[src/rtl/rom_boot_loader.sv]
// Frames a UART byte stream (0xA5, LEN_LO, LEN_HI, LEN words LSB first) into ROM word writes,
// holding the core in reset while loading. Define ROM_LOADER_CHECKSUM_EN for a trailing checksum.
module rom_boot_loader #(
  parameter logic [31:0] BASE_ADDR      = 32'h0000_0000,
  parameter int unsigned MAX_WORDS      = 256,
  parameter int unsigned TIMEOUT_CYCLES = 1_000_000
) (
  input  logic        clk,
  input  logic        rst,
  input  logic        start_i,
  input  logic        rx_valid_i,
  input  logic [7:0]  rx_data_i,
  output logic        w_en_o,
  output logic [31:0] w_addr_o,
  output logic [31:0] w_data_o,
  output logic [3:0]  w_sel_o,
  output logic        hold_o,
  output logic        done_o,
  output logic        err_o,
  output logic [15:0] words_o
);

  localparam int unsigned TimerW = $clog2(TIMEOUT_CYCLES + 1);
  localparam logic [TimerW-1:0] TimerLast = TimerW'(TIMEOUT_CYCLES - 1);

  localparam logic [2:0] StIdle  = 3'd0;
  localparam logic [2:0] StSync  = 3'd1;
  localparam logic [2:0] StLenLo = 3'd2;
  localparam logic [2:0] StLenHi = 3'd3;
  localparam logic [2:0] StData  = 3'd4;
`ifdef ROM_LOADER_CHECKSUM_EN
  localparam logic [2:0] StCsum  = 3'd5;
`endif
  localparam logic [2:0] StDone  = 3'd6;
  localparam logic [2:0] StErr   = 3'd7;

  logic [2:0]        state_q, state_d;
  logic [15:0]       len_q, len_d;
  logic [15:0]       words_q, words_d;
  logic [1:0]        idx_q, idx_d;
  logic [23:0]       asm_q, asm_d;
  logic [TimerW-1:0] timer_q, timer_d;
  logic              w_en_q, w_en_d;
  logic [31:0]       w_addr_q, w_addr_d;
  logic [31:0]       w_data_q, w_data_d;
  logic [15:0]       len_rx;
  logic              timed;
`ifdef ROM_LOADER_CHECKSUM_EN
  logic [7:0]        sum_q, sum_d;
`endif

  assign len_rx = {rx_data_i, len_q[7:0]};

  always_comb begin
    state_d  = state_q;
    len_d    = len_q;
    words_d  = words_q;
    idx_d    = idx_q;
    asm_d    = asm_q;
    timer_d  = timer_q;
    w_en_d   = 1'b0;
    w_addr_d = w_addr_q;
    w_data_d = w_data_q;
`ifdef ROM_LOADER_CHECKSUM_EN
    sum_d    = sum_q;
    timed    = (state_q == StLenLo) || (state_q == StLenHi) || (state_q == StData) ||
               (state_q == StCsum);
`else
    timed    = (state_q == StLenLo) || (state_q == StLenHi) || (state_q == StData);
`endif

    if (timed) begin
      timer_d = rx_valid_i ? '0 : timer_q + 1'b1;
    end

    case (state_q)
      StIdle: begin
        if (start_i) state_d = StSync;
      end
      StSync: begin
        if (rx_valid_i && rx_data_i == 8'hA5) state_d = StLenLo;
      end
      StLenLo: begin
        if (rx_valid_i) begin
          len_d   = {8'h00, rx_data_i};
          state_d = StLenHi;
        end
      end
      StLenHi: begin
        if (rx_valid_i) begin
          len_d = len_rx;
          if (len_rx == 16'd0) begin
`ifdef ROM_LOADER_CHECKSUM_EN
            state_d = StCsum;
`else
            state_d = StDone;
`endif
          end else if (32'(len_rx) > MAX_WORDS) begin
            state_d = StErr;
          end else begin
            state_d = StData;
          end
        end
      end
      StData: begin
        if (words_q == len_q) begin
          // Last write is on the port this cycle; leave DATA so hold drops one cycle later.
`ifdef ROM_LOADER_CHECKSUM_EN
          if (rx_valid_i) begin
            state_d = (sum_q + rx_data_i == 8'h00) ? StDone : StErr;
          end else begin
            state_d = StCsum;
          end
`else
          state_d = StDone;
`endif
        end else if (rx_valid_i) begin
          idx_d = idx_q + 2'd1;
`ifdef ROM_LOADER_CHECKSUM_EN
          sum_d = sum_q + rx_data_i;
`endif
          case (idx_q)
            2'd0: asm_d[7:0]   = rx_data_i;
            2'd1: asm_d[15:8]  = rx_data_i;
            2'd2: asm_d[23:16] = rx_data_i;
            default: begin
              w_en_d   = 1'b1;
              w_addr_d = BASE_ADDR + {14'd0, words_q, 2'b00};
              w_data_d = {rx_data_i, asm_q};
              words_d  = words_q + 16'd1;
            end
          endcase
        end
      end
`ifdef ROM_LOADER_CHECKSUM_EN
      StCsum: begin
        if (rx_valid_i) state_d = (sum_q + rx_data_i == 8'h00) ? StDone : StErr;
      end
`endif
      StDone, StErr: begin
        if (start_i) begin
          state_d = StSync;
          len_d   = '0;
          words_d = '0;
          idx_d   = '0;
          asm_d   = '0;
          timer_d = '0;
`ifdef ROM_LOADER_CHECKSUM_EN
          sum_d   = '0;
`endif
        end
      end
      default: state_d = StIdle;
    endcase

    // A byte in the same cycle as expiry wins.
    if (timed && !rx_valid_i && timer_q == TimerLast) state_d = StErr;
  end

  always_ff @(posedge clk) begin
    if (rst) begin
      state_q  <= StIdle;
      len_q    <= '0;
      words_q  <= '0;
      idx_q    <= '0;
      asm_q    <= '0;
      timer_q  <= '0;
      w_en_q   <= 1'b0;
      w_addr_q <= '0;
      w_data_q <= '0;
`ifdef ROM_LOADER_CHECKSUM_EN
      sum_q    <= '0;
`endif
    end else begin
      state_q  <= state_d;
      len_q    <= len_d;
      words_q  <= words_d;
      idx_q    <= idx_d;
      asm_q    <= asm_d;
      timer_q  <= timer_d;
      w_en_q   <= w_en_d;
      w_addr_q <= w_addr_d;
      w_data_q <= w_data_d;
`ifdef ROM_LOADER_CHECKSUM_EN
      sum_q    <= sum_d;
`endif
    end
  end

  assign w_en_o   = w_en_q;
  assign w_addr_o = w_addr_q;
  assign w_data_o = w_data_q;
  assign w_sel_o  = w_en_q ? 4'b1111 : 4'b0000;
  assign hold_o   = ((state_q != StIdle) && (state_q != StDone)) || w_en_q;
  assign done_o   = (state_q == StDone);
  assign err_o    = (state_q == StErr);
  assign words_o  = words_q;

endmodule
[config.mk]
export PLATFORM = asap7
export DESIGN_NAME = rom_boot_loader
export DESIGN_NICKNAME = d
export VERILOG_FILES = /design/src/rtl/rom_boot_loader.sv
export SDC_FILE = /design/constraint.sdc
export NUM_CORES = 1
export LEC_CHECK = 0
export ABC_AREA = 1
export ABC_CLOCK_PERIOD_IN_PS = 305
export BUFFER_PORTS_ARGS = -buffer_cell BUFx2_ASAP7_75t_R
export CORE_MARGIN = 1
export CORE_UTILIZATION = 35
export CORNER = TC
export CTS_CLUSTER_DIAMETER = 50
export CTS_CLUSTER_SIZE = 24
export DETAILED_ROUTE_END_ITERATION = 8
export GPL_TIMING_DRIVEN = 1
export SYNTH_ARGS = -nofsm -noshare
export SYNTH_HDL_FRONTEND = slang
export SYNTH_SLANG_ARGS = --single-unit
export TNS_END_PERCENT = 10
[constraint.sdc]
# times in ps, capacitances in fF
create_clock -name clk -period 305 [get_ports clk]
set_input_delay 61 -clock clk [delete_from_list [all_inputs] [get_ports clk]]
set_output_delay 61 -clock clk [all_outputs]
set_load 2 [all_outputs]
==> impl_results.md, run 1 <==
- Share of layout cells above drive strength 1: 0.275
- Power Internal: 1.35 mW
- CTS Sinks: 130
- Reg2reg setup slack: -9 ps
- M2 WL: 989 um
- Setup Viol. Count Final: 40
- Crit start category: flop
- M2 Use GR: 0.162
- RePlAce Congestion: 0.547
- WL M3: 1.09 mm
- Yosys cell types: 32
- Row cnt: 66
- Register Area: 37.9 um2
- Ys Warns: 1
- Filler cell count in the final layout: 1627
- Grt M3 use: 0.136
- RSZ-0062 raised after global routing: true
- Largest net degree at the start of global routing: 72
- GR Util M4: 0.0207
- Final worst slack: -8.88 ps
- Max-Cap Viols: 0
- Vias/cell: 6.40
- Via count: 7614
- Core box area: 320 um2
- Logic pwr share: 0.369
- Final Hold Fails: 0
- Seq/Total Area, Yosys: 0.332
- Total Die Area: 402 um2
- Layout Nets: 1057
- Status: complete, but fails checks
- Synth async-reset ratio: 0
- Syn Inst Count: 921
- Hold Crit Class: input pin to flop
- R2R Path Start: state_q[1]$_SDFFE_PP0P_
- Global-route wire length before repair: 3.58 mm
- Area of the multi-input gates: 62.5 um2
- GR Overflow Total: 0
- DRC viols: 0
- Skew final: 6.55 ps
- Hold slack: 12.8 ps
- Total leakage power: 133 nW
- Total Wirelength: 2.27 mm
- Peak VDD IR: 4.45 mV
- Post-DP HPWL: 1.73 mm
- Main synth FF type: DFFHQNx1
- CTS tree: done
- Clock buffer count from CTS: 17
- Measured slew at the worst slew-check pin: 144 ps
- DRT antenna net count: 0
- Total number of H-tree levels: 4
- Crit Path Max Fanout: 2
- Worst skew pair latency: 86 ps
- Switching power: 0.698 mW
- Worst Min Path Start: rx_data_i[6]
- Cell Area, Synth: 114 um2
- Sequential share of power: 0.304
- Final cycle utilization of the critical path: 1.03
- Syn Area/Cell: 0.124 um2
- Crit end category: output pin
- Clock root buffer: BUFx4
- Min cycle time layout: 314 ps
- Initial DRC Count: 144
- Final slew viol count: 0
- CP Class: flop to output pin
- Hold Path End: w_data_o[30]$_SDFFE_PP0P_
- Die width: 20.1 um
- Worst r2r dst: words_o[3]$_SDFFE_PP0P_
- Initial core utilization: 0.356
- Vertical die dimension: 20.1 um
- Maximum clock rate: 3.19 GHz
- Failing checks: negative setup slack
- Worst reg2reg path depth: 10
- I/O Pins: 100
- Relative slew margins: 0.549
- Hold path depth: 3
- DRT Pass-1 Iters: 4
- Clk slew on worst S/H paths: 17 ps
- Total GRT Usage: 0.0692
- Number of antenna cells inserted: 0
- Most frequent cells in the layout: INVx1, DFFHQNx1, OAI21x1
- Pwr dens: 15300 nW/um2
- Most Crowded Layer GR: M2
- Area Overhead vs Synth: 17.4%
- Switching share of power: 0.341
- Hold Buf Count CTS: 0
- WL/cell: 1.91 um
- Power Total: 2.05 mW
- Port-buffer cells: 83
- Register bit total from synthesis: 130
- Clock buffer depth: 2
- CP Data Arrival Time: 253 ps
- Clock Power Share: 0.327
- Vias in the first global route: 7162
- Commonest non-fill, non-tap cell in the layout: INVx1
- M4 wire len: 135 um
- Critical Path RT: 244 ps
-- worst max-delay path by stage --
| stage | slack, ps | start | cells after the start | end |
|---|---|---|---|---|
| 5_1_grt | -17 | state_q[1]$_SDFFE_PP0P_ | 5 | hold_o |
| 2_1_floorplan | 23 | words_o[13]$_SDFFE_PP0P_ | 11 | w_data_o[20]$_SDFFE_PP0P_ |
| 4_1_cts | -10 | state_q[1]$_SDFFE_PP0P_ | 5 | hold_o |
| 3_5_place_dp | 9 | words_o[7]$_SDFFE_PP0P_ | 10 | asm_q[22]$_SDFFE_PP0P_ |
| 6_report | -9 | state_q[1]$_SDFFE_PP0P_ | 5 | hold_o |
| 3_3_place_gp | 8 | words_o[7]$_SDFFE_PP0P_ | 10 | asm_q[20]$_SDFFE_PP0P_ |
-- through the flow --
step	util	instances	worst slack (ps)	TNS, ps	area (um2)
3_3_place_gp	0.389	1145	7.59	0	125
2_1_floorplan	-	936	22.9	0	115
6_report	0.418	1190	-8.88	-163	134
3_5_place_dp	0.389	1145	9.33	0	125
4_1_cts	0.414	1183	-10.5	-35.5	133
5_1_grt	0.418	1190	-17.3	-582	134
-- timing repair --
action	in CTS	in global routing
pin swaps	4	6
setup endpoints to repair	3	89
gates resized for setup	17	14
hold endpoints to repair	0	0
cloned	0	1
setup buffers	6	6
-- final cells by class --
cell class              count  share of cell area
tie cells                  16             0.00523
well taps                 132              0.0287
clock buffers              27              0.0471
repair buffers            168               0.113
inverters                 155              0.0525
multi-input cells         557               0.466
clock inverters             5             0.00327
flip-flops and latches    130               0.283
-- flip-flops by register name, indices dropped and copies added, names as in the netlist --
| name | flops |
|---|---|
| state_q | 3 |
| words_o | 16 |
| idx_q | 2 |
| timer_q | 20 |
| w_en_o | 1 |
| asm_q | 24 |
| w_data_o | 32 |
| w_addr_o | 16 |
| len_q | 16 |
-- cell families after synthesis --
logic type	after synthesis	share of synthesized area
AOI/OAI and AO/OA	270	0.266
xor gates and xnor gates	36	0.0514
buffers and inverters	233	0.124
DFF	130	0.332
other	1	0.000383
and+or+nand+nor	251	0.226
-- layer usage --
metal  vias to the layer above  part of all wire
M1                        3147                 -
M2                        4133              0.43
M3                         259              0.48
M4                          75             0.059
M5                           0             0.024
M6                           0                 0
M7                           -                 0
-- synth_stat cells (10+ instances only) --
library cell / n / share of area
OA21x2: 10 / 0.0089
OA211x2: 10 / 0.010
OAI21x1: 109 / 0.11
AND3x1: 31 / 0.024
AND2x2: 12 / 0.0092
NOR2x1: 74 / 0.057
XNOR2x2: 16 / 0.022
AO21x1: 37 / 0.028
NAND3x1: 38 / 0.053
DFFHQNx1: 130 / 0.33
XOR2x2: 14 / 0.020
BUFx3: 26 / 0.020
BUFx2: 37 / 0.024
INVx1: 147 / 0.056
NAND2x1: 62 / 0.048
AND4x1: 11 / 0.0098
AOI21x1: 103 / 0.11
-- power groups by stage --
stage	sequential, mW	combinational [mW]	clock [mW]
2_1_floorplan	0.641	0.591	0
3_3_place_gp	0.642	0.697	0
3_5_place_dp	0.642	0.698	0
4_1_cts	0.622	0.734	0.677
5_1_grt	0.624	0.791	0.693
6_report	0.622	0.757	0.670
-- critical path: stages, from the launching register on --
cell	delay (ps)
DFFHQNx2	70
BUFx6f	25
BUFx6f	16
AND3x4	24
OAI21x1	12
BUFx3	20
Power figures use the tool's default switching activity.
==> run 2: changes to the inputs <==
--- a/config.mk
+++ b/config.mk
@@ -8,13 +8,14 @@
 export ABC_AREA = 1
 export ABC_CLOCK_PERIOD_IN_PS = 305
 export BUFFER_PORTS_ARGS = -buffer_cell BUFx2_ASAP7_75t_R
-export CORE_MARGIN = 1
+export CORE_MARGIN = 0.75
 export CORE_UTILIZATION = 35
 export CORNER = TC
 export CTS_CLUSTER_DIAMETER = 50
 export CTS_CLUSTER_SIZE = 24
 export DETAILED_ROUTE_END_ITERATION = 8
 export GPL_TIMING_DRIVEN = 1
+export MAX_ROUTING_LAYER = M5
 export SYNTH_ARGS = -nofsm -noshare
 export SYNTH_HDL_FRONTEND = slang
 export SYNTH_SLANG_ARGS = --single-unit
==> constraint.sdc (replaced) <==
# times in ps, capacitances in fF
create_clock -name clk -period 305 [get_ports clk]
set_input_delay 61 -clock clk [delete_from_list [all_inputs] [get_ports clk]]
set_output_delay 61 -clock clk [all_outputs]
set_load 1 [all_outputs]
==> run 2 against run 1 <==
The flow still finishes with violations (negative setup slack); cell count is 0.84% lower; global-route usage increased by 2.6 points; design area shrank 0.81%; critical path depth is 6 higher; die area fell by 4.9%; critical path type is now flop to flop; total power fell by 5.3%; clock skew decreased by 0.63 ps; wire length fell by 1.1%; core utilization is 0.46 points lower; setup slack gained 6.5 ps; maximum frequency rose by 2.1%.
==> impl_results.md, run 2 (synthesis gave the netlist of run 1 again) <==
- Power Total: 1.94 mW (was 2.05 mW)
- Number of standard cells in the final layout excluding fillers: 1180 (was 1190)
- Die width: 19.6 um (was 20.1 um)
- Placed cell count: 1137 (was 1145)
- Final slew viol count: 0 (unchanged)
- Total GRT Usage: 0.0948 (was 0.0692)
- Min cycle time layout: 307 ps (was 314 ps)
- Failing checks: negative setup slack (unchanged)
- Reg2reg setup slack: -2 ps (was -9 ps)
- RSZ-0062 raised after global routing: true (unchanged)
- Initial DRC Count: 106 (was 144)
- Hold Path End: w_data_o[28]$_SDFFE_PP0P_ (was w_data_o[30]$_SDFFE_PP0P_)
- Global-route wire length before repair: 3.58 mm (about the same)
- Worst Min Path Start: rx_data_i[4] (was rx_data_i[6])
- Fin area: 133 um2 (was 134 um2)
- DRT antenna net count: 0 (unchanged)
- DRT Pass-1 Iters: 4 (unchanged)
- Final worst slack: -2.36 ps (was -8.88 ps)
- Clk slew on worst S/H paths: 18 ps (was 17 ps)
- Total number of H-tree levels: 4 (unchanged)
- CP Class: flop to flop (was flop to output pin)
- Number of antenna cells inserted: 0 (unchanged)
- CP Data Arrival Time: 383 ps (was 253 ps)
- Filler cell count in the final layout: 1625 (was 1627)
- Crit Path Max Fanout: 27 (was 2)
- CP max stage cell: DFFHQNx1 (was DFFHQNx2)
- Final cycle utilization of the critical path: 1.01 (was 1.03)
- Relative slew margins: 0.593 (was 0.549)
- Status: complete, but fails checks (unchanged)
- Layout Nets: 1047 (was 1057)
- Skew final: 5.92 ps (was 6.55 ps)
- Crit start category: flop (unchanged)
- Total leakage power: 129 nW (was 133 nW)
- Commonest non-fill, non-tap cell in the layout: INVx1 (unchanged)
- Vias in the first global route: 7093 (was 7162)
- DRC viols: 0 (unchanged)
- Vias/cell: 6.33 (was 6.40)
- Maximum clock rate: 3.25 GHz (was 3.19 GHz)
- GR Overflow Total: 0 (unchanged)
- Area of the multi-input gates: 62.4 um2 (was 62.5 um2)
- Clock buffer count from CTS: 17 (unchanged)
- Worst skew pair latency: 86 ps (about the same)
- RePlAce Congestion: 0.582 (was 0.547)
- Max reg flops: 32 (unchanged)
- Clock buffer depth: 2 (unchanged)
- Most frequent CP cell: OAI21x1 (was BUFx6f)
- I/O Pins: 100 (unchanged)
- CP Buf/Inv Count: 6 (was 3)
- Critical Path RT: 380 ps (was 244 ps)
- Max-Cap Viols: 0 (unchanged)
- Peak VDD IR: 5.44 mV (was 4.45 mV)
- Pwr dens: 14600 nW/um2 (was 15300 nW/um2)
- Area Overhead vs Synth: 16.4% (was 17.4%)
- Measured slew at the worst slew-check pin: 130 ps (was 144 ps)
- Placed instance area: 124 um2 (was 125 um2)
- Crit end category: flop (was output pin)
- WL/cell: 1.91 um (about the same)
- CTS Sinks: 130 (unchanged)
- Setup Viol. Count Final: 3 (was 40)
- Vertical die dimension: 19.6 um (was 20.1 um)
- Slowest stage delay, CP: 53 ps (was 70 ps)
- Most frequent cells in the layout: INVx1, DFFHQNx1, OAI21x1 (unchanged)
- Total Die Area: 382 um2 (was 402 um2)
- Via count: 7472 (was 7614)
- Initial core utilization: 0.355 (was 0.356)
- Hold Crit Class: input pin to flop (unchanged)
- Final Hold Fails: 0 (unchanged)
- Core box area: 321 um2 (was 320 um2)
- Hold slack: 10.7 ps (was 12.8 ps)
- Port-buffer cells: 83 (unchanged)
- CP delay by family, top: buffers and inverters (was flip-flops)
- Largest net degree at the start of global routing: 72 (unchanged)
- CP Cell Sequence: BUFx6f > BUFx12f > INVx4 > AND3x4 > INVx5 > OAI21x1 > BUFx3 > OAI21x1 > BUFx10 > OAI21x1 > AOI21x1 (was BUFx6f > BUFx6f > AND3x4 > OAI21x1 > BUFx3)
- Worst r2r dst: words_o[4]$_SDFFE_PP0P_ (was words_o[3]$_SDFFE_PP0P_)
- CTS tree: done (unchanged)
- Hold Buf Count CTS: 0 (unchanged)
- Post-DP HPWL: 1.71 mm (was 1.73 mm)
- Share of layout cells above drive strength 1: 0.264 (was 0.275)
- Clock root buffer: BUFx4 (unchanged)
- Hold path depth: 3 (unchanged)
- Worst reg2reg path depth: 11 (was 10)
- Row cnt: 66 (unchanged)
- Register Area: 37.9 um2 (about the same)
- R2R Path Start: state_q[2]$_SDFFE_PP0P_ (was state_q[1]$_SDFFE_PP0P_)
- Total Wirelength: 2.25 mm (was 2.27 mm)
[run 2: cell types whose count changed in the layout (fill, tap and decap cells not counted), sizes merged]
cell and change:
INV +2, CKINVDC +5, BUF -17
[run 2: tightest hold or removal path: stages]
cell and delay [ps]:
BUFx2 21, INVx1 16, AOI21x1 12
[run 2: stage by stage]
step,setup TNS (ps),setup WS (ps),utilization
2_1_floorplan,0,22.9,-
3_3_place_gp,0,11.9,0.386
3_5_place_dp,0,9.83,0.386
4_1_cts,-3.86,-2.71,0.409
5_1_grt,-133,-8.39,0.413
6_report,-3.64,-2.36,0.413
[run 2: power by group]
part | internal (mW) | switching [mW] | total (mW)
logic | 0.314 | 0.433 | 0.746
clock network | 0.327 | 0.249 | 0.576
registers | 0.584 | 0.0348 | 0.619
[run 2: worst max path at each step]
stage / from / to / slack, ps / cells after the start
after global placement: words_o[5]$_SDFFE_PP0P_ / words_o[3]$_SDFFE_PP0P_ / 12 / 10
final: state_q[2]$_SDFFE_PP0P_ / words_o[4]$_SDFFE_PP0P_ / -2 / 11
after CTS: state_q[2]$_SDFFE_PP0P_ / hold_o / -3 / 6
after global routing: state_q[1]$_SDFFE_PP0P_ / hold_o / -8 / 4
after detailed placement: words_o[6]$_SDFFE_PP0P_ / w_data_o[8]$_SDFFE_PP0P_ / 10 / 9
after floorplan: words_o[13]$_SDFFE_PP0P_ / w_data_o[20]$_SDFFE_PP0P_ / 23 / 11
[run 2: what timing repair did]
| item | in CTS | in global routing |
|---|---|---|
| gates resized for setup | 9 | 22 |
| endpoints found under the setup margin | 3 | 65 |
| pin swaps | 0 | 8 |
| gates cloned | 0 | 2 |
| hold endpoints to repair | 0 | 0 |
| setup buffers | 5 | 5 |
[run 2: per-layer routing]
layer | part of all wire | GRT usage | vias up | wire length [um]
M7 | 0 | - | - | 0
M6 | 0 | - | 0 | 0
M5 | 0.024 | 0.0181 | 0 | 55
M4 | 0.057 | 0.0211 | 70 | 129
M3 | 0.48 | 0.142 | 255 | 1080
M2 | 0.44 | 0.174 | 4017 | 981
M1 | - | - | 3130 | -
[run 2: final cells by class]
cell class | instances | share of cell area
multi-input cells | 557 | 0.469
flip-flops and latches | 130 | 0.285
repair buffers | 158 | 0.107
inverters | 155 | 0.0530
clock buffers | 20 | 0.0328
well taps | 132 | 0.0290
clock inverters | 12 | 0.0179
tie cells | 16 | 0.00527
==> run 3: changes to the inputs <==
--- a/config.mk
+++ b/config.mk
@@ -5,7 +5,7 @@
 export SDC_FILE = /design/constraint.sdc
 export NUM_CORES = 1
 export LEC_CHECK = 0
-export ABC_AREA = 1
+export ABC_AREA = 0
 export ABC_CLOCK_PERIOD_IN_PS = 305
 export BUFFER_PORTS_ARGS = -buffer_cell BUFx2_ASAP7_75t_R
 export CORE_MARGIN = 0.75
==> run 3 against run 2 <==
The run still ends with negative setup slack unresolved; hold slack better by 8.3 ps; first-iteration DRC count up 41%; synthesized cell count down 16%; flip-flop and latch count unchanged; non-clock buffer count up 36; setup slack worse by 17 ps; clock skew up 0.31 ps; global-route usage up 0.87 points; largest cell class unchanged; highest routed layer unchanged.
==> impl_results.md, run 3 <==
- DRT Pass-1 Iters: 4 (unchanged)
- M2 WL: 978 um (was 981 um)
- CP Data Arrival Time: 401 ps (was 383 ps)
- M4 wire len: 139 um (was 129 um)
- R2R Path Start: words_o[10]$_SDFFE_PP0P_ (was state_q[2]$_SDFFE_PP0P_)
- Core box area: 274 um2 (was 321 um2)
- Crit Path Max Fanout: 17 (was 27)
- CTS Sinks: 130 (unchanged)
- Leading area contributor after synthesis: DFFHQNx1 (unchanged)
- Ys Warns: 1 (unchanged)
- Crit start category: flop (unchanged)
- Vertical die dimension: 18.2 um (was 19.6 um)
- Total GRT Usage: 0.104 (was 0.0948)
- Final setup TNS: -1063 ps (was -3.64 ps)
- Crit end category: flop (unchanged)
- Initial core utilization: 0.355 (about the same)
- Hold slack: 19.0 ps (was 10.7 ps)
- Measured slew at the worst slew-check pin: 85.0 ps (was 130 ps)
- Clk slew on worst S/H paths: 15 ps (was 18 ps)
- Share of the synthesized area in the top cell type: 0.390 (was 0.332)
- Min cycle time layout: 325 ps (was 307 ps)
- DRT antenna net count: 0 (unchanged)
- Status: complete, but fails checks (unchanged)
- Setup Viol. Count Final: 69 (was 3)
- Yosys cell types: 34 (was 32)
- Total Wirelength: 2.16 mm (was 2.25 mm)
- Synth top cells by count: DFFHQNx1, INVx1, AO21x1 (was INVx1, DFFHQNx1, OAI21x1)
- Relative slew margins: 0.734 (was 0.593)
- Top sig layer: M5 (unchanged)
- RSZ-0062 raised after global routing: true (unchanged)
- Clock buffer count from CTS: 17 (unchanged)
- Largest net degree at the start of global routing: 58 (was 72)
- RePlAce Congestion: 0.582 (about the same)
- Via count: 7316 (was 7472)
- Max-Cap Viols: 0 (unchanged)
- Vias in the first global route: 6577 (was 7093)
- DRC viols: 0 (unchanged)
- Seq/Total Area, Yosys: 0.390 (was 0.332)
- Final slew viol count: 0 (unchanged)
- Final worst slack: -19.6 ps (was -2.36 ps)
- Critical Path RT: 381 ps (was 380 ps)
- Final Hold Fails: 0 (unchanged)
- Layout Nets: 940 (was 1047)
- Skew final: 6.22 ps (was 5.92 ps)
- WL/cell: 2.03 um (was 1.91 um)
- Worst slack at placement: -14.8 ps (was 9.83 ps)
- Area Overhead vs Synth: 21.9% (was 16.4%)
- Final cycle utilization of the critical path: 1.06 (was 1.01)
- Global-route wire length before repair: 3.35 mm (was 3.58 mm)
- GR Overflow Total: 0 (unchanged)
- Max reg flops: 32 (unchanged)
- Maximum clock rate: 3.08 GHz (was 3.25 GHz)
- Total Die Area: 330 um2 (was 382 um2)
- Peak VDD IR: 6.09 mV (was 5.44 mV)
- Synth async-reset ratio: 0 (unchanged)
- CP Class: flop to flop (unchanged)
- CTS tree: done (unchanged)
- Most common cell in the netlist: DFFHQNx1 (was INVx1)
- Initial DRC Count: 149 (was 106)
- Die width: 18.2 um (was 19.6 um)
- Share of layout cells above drive strength 1: 0.403 (was 0.264)
- Row cnt: 61 (was 66)
- Hold Crit Class: input pin to flop (unchanged)
- Port-buffer cells: 83 (unchanged)
- WL M3: 989 um (was 1.08 mm)
- Clock buffer depth: 2 (unchanged)
- Pwr dens: 11400 nW/um2 (was 14600 nW/um2)
- Syn Inst Count: 778 (was 921)
- Register bit total from synthesis: 130 (unchanged)
- Clock root buffer: BUFx4 (unchanged)
- Total number of H-tree levels: 4 (unchanged)
- Number of antenna cells inserted: 0 (unchanged)
- Post-DP HPWL: 1.58 mm (was 1.71 mm)
- Power Total: 1.36 mW (was 1.94 mW)
- Syn Area/Cell: 0.125 um2 (was 0.124 um2)
- Most frequent cells in the layout: DFFHQNx1, INVx1, BUFx3 (was INVx1, DFFHQNx1, OAI21x1)
- CP Launch Point: words_o[10]$_SDFFE_PP0P_ (was state_q[2]$_SDFFE_PP0P_)
- Main synth FF type: DFFHQNx1 (unchanged)
- Main area contributors after synthesis: DFFHQNx1, AO21x1, OA211x2, BUFx2, INVx1 (was DFFHQNx1, OAI21x1, AOI21x1, NOR2x1, INVx1)
- Worst Min Path Start: rx_data_i[2] (was rx_data_i[4])
- Total leakage power: 134 nW (was 129 nW)
- I/O Pins: 100 (unchanged)
- Failing checks: negative setup slack (unchanged)
- Worst skew pair latency: 84 ps (was 86 ps)
- Cell Area, Synth: 97.3 um2 (was 114 um2)
- Vias/cell: 6.89 (was 6.33)
- Commonest non-fill, non-tap cell in the layout: DFFHQNx1 (was INVx1)
-- run 3: path summary, 6_finish.rpt --
path                            cells past startpoint                        end  slack, ps
worst max-delay path                                7   w_addr_o[9]$_SDFFE_PP0P_        -20
worst min-delay path                                2  w_data_o[26]$_SDFFE_PP0P_         19
worst max register to register                      7   w_addr_o[9]$_SDFFE_PP0P_        -20
worst min register to register                      1      timer_q[6]$_SDFF_PP0_         63
-- run 3: final cells by class --
type | instances | area, um2
inverter | 104 | 4.59
clock inverter | 3 | 0.292
fill | 1372 | 155
clock buffer | 28 | 5.61
tap | 122 | 3.56
multi-input combinational | 465 | 48.7
tie | 16 | 0.700
timing repair buffer | 194 | 17.2
sequential | 130 | 37.9
-- run 3: logic make-up (layout without fill, tap and decap cells) --
logic type / Yosys count / in the layout / synth area share
other cells: 1 / 16 / 0.000449
buf+inv: 182 / 329 / 0.112
xor+xnor: 22 / 22 / 0.0363
compound gates: 233 / 233 / 0.260
simple gates: 210 / 210 / 0.202
flops: 130 / 130 / 0.390
-- run 3: per-stage QoR --
stage	util	std cells	area, um2
after floorplan	-	793	98.0
after global placement	0.408	1026	112
after detailed placement	0.408	1026	112
after CTS	0.433	1062	119
after global routing	0.433	1062	119
final	0.433	1062	119
-- run 3: worst max-delay path, stage by stage (launching register included) --
cell and delay [ps]:
DFFHQNx1 58, XOR2x2 32, OR4x1 37, OR5x1 42, OA211x2 50, BUFx6f 34, AO21x1 26, OA211x2 34
-- run 3: power breakdown --
group / total [mW] / leakage (nW) / switching (mW) / internal [mW]
Clock: 0.593 / 8.70 / 0.209 / 0.384
Combinational: 0.229 / 96.8 / 0.115 / 0.113
Sequential: 0.534 / 28.4 / 0.00739 / 0.526
-- run 3: timing repair --
| item | CTS | global route |
|---|---|---|
| gates resized for setup | 14 | 4 |
| endpoints found under the setup margin | 74 | 96 |
| setup buffers | 6 | 0 |
| hold buffers | 0 | 0 |
| pin swaps | 18 | 15 |
-- run 3: per-layer routing --
| layer | vias to the layer above | GRT usage |
|---|---|---|
| M6 | 0 | - |
| M2 | 3962 | 0.204 |
| M1 | 2954 | - |
| M7 | - | - |
| M4 | 65 | 0.0202 |
| M5 | 0 | 0.0196 |
| M3 | 335 | 0.146 |
